`config.mk`:
```
export PLATFORM = asap7
export DESIGN_NAME = perceptron_result_tx
export DESIGN_NICKNAME = d
export VERILOG_FILES = /design/src/rtl/perceptron_uart_pkg.sv /design/src/rtl/uart_tx_byte.sv /design/src/rtl/perceptron_result_tx.sv
export SDC_FILE = /design/constraint.sdc
export NUM_CORES = 1
export LEC_CHECK = 0
export BUFFER_PORTS_ARGS = -buffer_cell BUFx2_ASAP7_75t_R
export CORE_MARGIN = 1.2
export CORE_UTILIZATION = 65
export CORNER = TC
export DETAILED_ROUTE_END_ITERATION = 10
export PLACE_DENSITY = 0.95
export SYNTH_ARGS = -nofsm -noshare
export SYNTH_HDL_FRONTEND = slang
export SYNTH_SLANG_ARGS = --single-unit
```
`constraint.sdc`:
```
# times in ps, capacitances in fF
create_clock -name clk -period 870 [get_ports clk]
set_input_delay 174 -clock clk [delete_from_list [all_inputs] [get_ports clk]]
set_output_delay 174 -clock clk [all_outputs]
set_load 3 [all_outputs]
```
`src/rtl/perceptron_uart_pkg.sv`:
```
// Shared definitions for the perceptron UART command receiver and result framer.
package perceptron_uart_pkg;

    localparam logic [7:0] FRAME_HEADER = 8'hA5;

    // Framer sequencing states.
    typedef enum logic [2:0] {
        ST_IDLE,
        ST_HEADER,
        ST_PAYLOAD,
        ST_CHECKSUM,
        ST_DONE
    } frame_state_t;

    // Byte serializer states.
    typedef enum logic [1:0] {
        TX_IDLE,
        TX_START,
        TX_DATA,
        TX_STOP
    } tx_state_t;

    // Clock cycles per UART bit; truncation is intentional.
    function automatic int calc_div(input int clk_hz, input int baud);
        return clk_hz / baud;
    endfunction

    // Bytes needed to carry a W-bit result.
    function automatic int payload_bytes(input int width);
        return (width + 7) / 8;
    endfunction

endpackage

```
`src/rtl/uart_tx_byte.sv`:
```
// 8N1 byte serializer. Accepts a new byte while idle or in the last cycle of
// its stop bit, so consecutive bytes go out with no gap on the line.
module uart_tx_byte
    import perceptron_uart_pkg::*;
#(
    parameter int DIV = 1250
) (
    input  logic       clk,
    input  logic       rst,
    input  logic       byte_valid,
    input  logic [7:0] byte_data,
    output logic       byte_ready,
    output logic       tx
);

    localparam int CNT_W = (DIV > 2) ? $clog2(DIV) : 1;
    localparam logic [CNT_W-1:0] CNT_LOAD = CNT_W'(DIV - 1);

    tx_state_t        state, state_n;
    logic [CNT_W-1:0] cnt, cnt_n;
    logic [2:0]       bit_idx, bit_idx_n;
    logic [7:0]       shifter, shifter_n;
    logic             tx_q, tx_n;

    assign tx = tx_q;

    // State and line register; reset forces the line idle without a clock.
    always_ff @(posedge clk or posedge rst) begin
        if (rst) begin
            state   <= TX_IDLE;
            cnt     <= '0;
            bit_idx <= '0;
            shifter <= '0;
            tx_q    <= 1'b1;
        end else begin
            state   <= state_n;
            cnt     <= cnt_n;
            bit_idx <= bit_idx_n;
            shifter <= shifter_n;
            tx_q    <= tx_n;
        end
    end

    // Bit timing: down-counter reloads at every bit boundary.
    always_comb begin
        state_n    = state;
        cnt_n      = cnt;
        bit_idx_n  = bit_idx;
        shifter_n  = shifter;
        tx_n       = tx_q;
        byte_ready = (state == TX_IDLE) || ((state == TX_STOP) && (cnt == '0));

        case (state)
            TX_IDLE: begin
                tx_n = 1'b1;
            end
            TX_START: begin
                if (cnt == '0) begin
                    state_n   = TX_DATA;
                    cnt_n     = CNT_LOAD;
                    bit_idx_n = '0;
                    tx_n      = shifter[0];
                end else begin
                    cnt_n = cnt - 1'b1;
                end
            end
            TX_DATA: begin
                if (cnt == '0) begin
                    cnt_n = CNT_LOAD;
                    if (bit_idx == 3'd7) begin
                        state_n = TX_STOP;
                        tx_n    = 1'b1;
                    end else begin
                        bit_idx_n = bit_idx + 1'b1;
                        shifter_n = shifter >> 1;
                        tx_n      = shifter[1];
                    end
                end else begin
                    cnt_n = cnt - 1'b1;
                end
            end
            TX_STOP: begin
                if (cnt == '0) begin
                    state_n = TX_IDLE;
                end else begin
                    cnt_n = cnt - 1'b1;
                end
            end
            default: begin
                state_n = TX_IDLE;
                tx_n    = 1'b1;
            end
        endcase

        if (byte_valid && byte_ready) begin
            state_n   = TX_START;
            cnt_n     = CNT_LOAD;
            bit_idx_n = '0;
            shifter_n = byte_data;
            tx_n      = 1'b0;
        end
    end

endmodule

```
`src/rtl/perceptron_result_tx.sv`:
```
// Result framer: header A5, sign-extended result MSB byte first, XOR checksum.
//
// state       | meaning
// ------------+-----------------------------------------------------------
// ST_IDLE     | waiting for a result; result_ready high
// ST_HEADER   | offering the header byte to the serializer
// ST_PAYLOAD  | offering payload byte idx (0 = most significant)
// ST_CHECKSUM | offering checksum, then waiting for its stop bit to end
// ST_DONE     | one-cycle frame_done; may accept the next result
module perceptron_result_tx
    import perceptron_uart_pkg::*;
#(
    parameter int fp_integer_width = 4,
    parameter int fp_fract_width   = 4,
    parameter int clock_frequency  = 12000000,
    parameter int uart_baud_rate   = 9600
) (
    input  logic                                       clk,
    input  logic                                       rst,
    input  logic                                       result_valid,
    input  logic [fp_integer_width+fp_fract_width-1:0] result,
    output logic                                       result_ready,
    output logic                                       busy,
    output logic                                       frame_done,
    output logic                                       tx
);

    localparam int W     = fp_integer_width + fp_fract_width;
    localparam int DIV   = calc_div(clock_frequency, uart_baud_rate);
    localparam int P     = payload_bytes(W);
    localparam int XW    = 8 * P;
    localparam int IDX_W = (P > 1) ? $clog2(P) : 1;
    localparam logic [IDX_W-1:0] LAST_IDX = IDX_W'(P - 1);

    frame_state_t     state, state_n;
    logic [W-1:0]     res_q, res_n;
    logic [IDX_W-1:0] idx, idx_n;
    logic [7:0]       chk, chk_n;
    logic             chk_sent, chk_sent_n;

    logic             byte_valid;
    logic [7:0]       byte_data;
    logic             byte_ready;

    logic [XW-1:0]    ext;
    logic [7:0]       lsb_bytes [2**IDX_W];
    logic [7:0]       pay_byte;

    assign ext = XW'($signed(res_q));

    // Split the extended result into bytes, index 0 = least significant.
    always_comb begin
        for (int i = 0; i < 2**IDX_W; i++) begin
            lsb_bytes[i] = 8'h00;
        end
        for (int i = 0; i < P; i++) begin
            lsb_bytes[i] = ext[8*i +: 8];
        end
        pay_byte = lsb_bytes[LAST_IDX - idx];
    end

    // Framer state and held result.
    always_ff @(posedge clk or posedge rst) begin
        if (rst) begin
            state    <= ST_IDLE;
            res_q    <= '0;
            idx      <= '0;
            chk      <= '0;
            chk_sent <= 1'b0;
        end else begin
            state    <= state_n;
            res_q    <= res_n;
            idx      <= idx_n;
            chk      <= chk_n;
            chk_sent <= chk_sent_n;
        end
    end

    // Next-state, byte selection and status outputs.
    always_comb begin
        state_n      = state;
        res_n        = res_q;
        idx_n        = idx;
        chk_n        = chk;
        chk_sent_n   = chk_sent;
        byte_valid   = 1'b0;
        byte_data    = FRAME_HEADER;
        result_ready = 1'b0;
        busy         = 1'b1;
        frame_done   = 1'b0;

        case (state)
            ST_IDLE: begin
                result_ready = 1'b1;
                busy         = 1'b0;
                if (result_valid) begin
                    res_n   = result;
                    state_n = ST_HEADER;
                end
            end
            ST_HEADER: begin
                byte_valid = 1'b1;
                byte_data  = FRAME_HEADER;
                if (byte_ready) begin
                    state_n = ST_PAYLOAD;
                    idx_n   = '0;
                    chk_n   = FRAME_HEADER;
                end
            end
            ST_PAYLOAD: begin
                byte_valid = 1'b1;
                byte_data  = pay_byte;
                if (byte_ready) begin
                    chk_n = chk ^ pay_byte;
                    if (idx == LAST_IDX) begin
                        state_n    = ST_CHECKSUM;
                        chk_sent_n = 1'b0;
                    end else begin
                        idx_n = idx + 1'b1;
                    end
                end
            end
            ST_CHECKSUM: begin
                if (!chk_sent) begin
                    byte_valid = 1'b1;
                    byte_data  = chk;
                    if (byte_ready) begin
                        chk_sent_n = 1'b1;
                    end
                end else if (byte_ready) begin
                    // Serializer is in the last stop-bit cycle of the checksum.
                    chk_sent_n = 1'b0;
                    state_n    = ST_DONE;
                end
            end
            ST_DONE: begin
                frame_done   = 1'b1;
                result_ready = 1'b1;
                busy         = 1'b0;
                if (result_valid) begin
                    // Serializer is idle here, so the header is handed over
                    // directly; the line gap between frames stays one cycle.
                    res_n      = result;
                    byte_valid = 1'b1;
                    byte_data  = FRAME_HEADER;
                    chk_n      = FRAME_HEADER;
                    idx_n      = '0;
                    state_n    = ST_PAYLOAD;
                end else begin
                    state_n = ST_IDLE;
                end
            end
            default: begin
                state_n = ST_IDLE;
            end
        endcase
    end

    uart_tx_byte #(
        .DIV(DIV)
    ) u_tx_byte (
        .clk        (clk),
        .rst        (rst),
        .byte_valid (byte_valid),
        .byte_data  (byte_data),
        .byte_ready (byte_ready),
        .tx         (tx)
    );

endmodule
```
==> summary.txt <==
Status
  • Status: finished clean

Global routing
  • Largest net degree at the start of global routing: 46
  • Total gr overflow: 0
  • Vias in the first global route: 2436
  • Global-route wire length before repair: 1.11 mm
  • GR Util All Layers: 8.26%

Detailed routing
  • Final WL: 668 um
  • Post-route ant nets: 0
  • M2 WL: 221 um
  • M4 routed WL: 69 um
  • Via density: 7.45
  • First-pass DRT Iterations: 4
  • Number of remaining DRC errors: 0
  • Starting DRT DRC Count: 96
  • DR WL M3: 367 um
  • Post-DR wirelength/cell: 1.76 um
  • Via Count: 2824

Die
  • Die area: 104 um^2
  • Ports: 15
  • Row cnt: 28
  • Core footprint: 58.4 um^2
  • Die Wd: 10.2 um
  • Starting density of the core: 67.5%
  • Die Y-Extent: 10.2 um

Placed design
  • Post-DP HPWL: 481 um
  • IO buf count: 14
  • Cell count after placement: 371
  • Routability congestion estimate: 0.604

Timing
  • Relative slew margins: 37.3%
  • Worst slew pin tran: 201 ps
  • Final min period: 430 ps
  • Fin crit share: 49.4%
  • Endpoints failing hold: 0
  • Final TNS setup: 0 ps
  • RSZ-0062 raised after global routing: no
  • Final Max Slew Viols: 0
  • Worst Hold Slack: 58.1 ps
  • Fmax achieved: 2330 MHz
  • # setup viols final: 0
  • Skew final: 5.32 ps

Worst setup path
  • R2R cell count: 5
  • Worst EP required: 696 ps
  • Critical path launch point type: register
  • Worst path max stage delay: 109 ps
  • Crit-path cells: NAND2x1 > NOR2x1 > BUFx2
  • WS Path Type: reg2out
  • Crit end category: primary output
  • CP arrival: 256 ps
  • CP Max Fanout: 13
  • Crit path depth: 3
  • CP max-delay cell: DFFASRHQNx1
  • CP delay by family, top: flip-flops
  • CP bufs+invs: 1

Hold path
  • Min-Delay Path Class: reg2reg
  • Hold Crit Depth: 1

Finish
  • Final #Nets: 333
  • # diodes: 0
  • Layout cell share with drive strength beyond 1: 21.4%
  • Fin cells: 379
  • Layout area overhead: 9.92%

Logic synthesis
  • Dominant cells by area after synthesis: DFFASRHQNx1 (43%), AND3x1 (4.9%), NAND2x1 (4.9%), AO21x1 (4.2%), OA21x2 (4.1%)
  • Mapped Area: 39.4 um^2
  • Post-synth top area share: 43.3%
  • Syn Area/Cell: 0.146 um^2
  • Mapped Cells: 270
  • Register area share after synthesis: 43.3%
  • Yosys warns: 1
  • Synth area leader: DFFASRHQNx1
  • Unique masters post-synth: 35
  • Yosys reg bits: 45

CTS
  • H-Tree Depth: 2
  • CTS Hold Bufs: 0
  • Maximum clock path buffer count: 2
  • CTS-repair resized insts: 0
  • CTS buffer count: 5
  • Clock Sink Count: 45
  • Worst-Skew Late Latency: 55 ps
  • CTS tree: built
  • Setup bufs post-CTS: 0
  • CTS Root Cell: BUFx2
  • Clock-pin slew on the worst setup and hold paths: 38 ps

Power
  • Leak Pwr: 35.6 nW
  • Pwr Density: 1700 nW/um^2
  • Peak VDD IR: 0.000602 V

Flow run
  • Max_cap viols: 0
final cells by class:
cell class / instances / area (um^2)
Clock buffer: 8 / 0.583
Multi-Input combinational cell: 181 / 19.7
Timing Repair Buffer: 14 / 1.02
Fill cell: 276 / 15.1
Tap cell: 56 / 1.63
Tie cell: 45 / 1.97
Sequential cell: 45 / 17.1
Inverter: 30 / 1.33
power breakdown:
group / leakage [nW] / switching [mW] / internal, mW
logic: 27.2 / 0.00283 / 0.000605
registers: 7.87 / 0 / 0.0423
clock network: 0.546 / 0.0186 / 0.00922
stage by stage:
stage | instance area [um^2] | utilization, % | power (mW) | worst slack [ps]
2_1_floorplan | 41.3 | - | 0.0464 | 497
3_3_place_gp | 42.7 | 73.2 | 0.0473 | 396
3_5_place_dp | 42.7 | 73.2 | 0.0474 | 390
4_1_cts | 43.3 | 74.2 | 0.0737 | 443
5_1_grt | 43.3 | 74.2 | 0.0756 | 428
6_report | 43.3 | 74.2 | 0.0736 | 440
state kept, by name, indices dropped and copies added (netlist names):
name               flops
ext                    8
u_tx_byte.tx           1
u_tx_byte.shifter      8
u_tx_byte.state        2
u_tx_byte.bit_idx      3
chk                    8
u_tx_byte.cnt         11
chk_sent               1
state                  3
layer usage:
metal	global-route usage, %	vias to the layer above	share of wire (%)
M7	0	-	0
M6	0	0	0
M5	1.79	0	1.5
M4	2.08	14	10
M3	17.9	222	55
M2	18.2	1562	33
M1	-	1026	-
cells in the final DEF (no fill, tap or decap), types with 4 or more instances in the layout:
master,netlist,final
DFFASRHQNx1,45,45
AOI22x1,5,5
OAI21x1,6,6
AND2x2,7,7
AO32x1,8,8
BUFx2,7,22
AND4x1,4,4
OA21x2,16,16
NAND2x1,22,22
AND3x1,22,22
OR3x1,9,9
INVx1,30,29
AO21x1,19,19
AOI21x1,8,8
TIEHIx1,1,45
OA211x2,7,7
NOR2x1,11,11
AO221x1,8,8
XNOR2x2,6,6
kinds of logic (layout without fill, tap and decap cells):
group / Yosys count / in the layout / share of synthesized area (%)
AOI/OAI and AO/OA: 87 / 87 / 25.7
and+or+nand+nor: 87 / 87 / 21.5
DFF: 45 / 45 / 43.3
buffers and inverters: 43 / 52 / 6.55
xor gates and xnor gates: 7 / 7 / 2.85
other: 1 / 45 / 0.111
synthesized netlist by cell type, drive strengths merged:
cell and number:
AND5 2, OR4 2, AND3 22, OR2 2, NAND3 2, OA22 1, OA21 16, DFFASRHQN 45
AOI22 5, AOI211 2, OAI21 6, XNOR2 6, AO221 11, NOR3 1, XOR2 1, NAND2 22
AOI21 8, BUF 13, OA211 7, OAI22 3, AO21 19, AO32 8, INV 30, AND4 4
AO22 1, OR5 2, AND2 8, TIEHI 1, OR3 9, NOR2 11
path summary, 6_finish.rpt:
check / from / end / slack, ps
hold / removal: u_tx_byte.cnt[7] / u_tx_byte.cnt[7] / 58
max in group asynchronous: rst / u_tx_byte.tx / 641
setup / recovery: state[1] / frame_done / 440
hold reg to reg: u_tx_byte.cnt[7] / u_tx_byte.cnt[7] / 58
min in group asynchronous: rst / u_tx_byte.bit_idx[0] / 152
setup reg to reg: state[1] / u_tx_byte.shifter[4] / 443
worst reg2reg max path: cells and delay by family, from the launching register on:
| family | cells | stage delay [ps] |
|---|---|---|
| AO/OA/AOI/OAI | 4 | 191 |
| AND/OR/NAND/NOR | 1 | 112 |
| flip-flops | 1 | 109 |
Note: power is estimated with default switching activity, not from simulation.
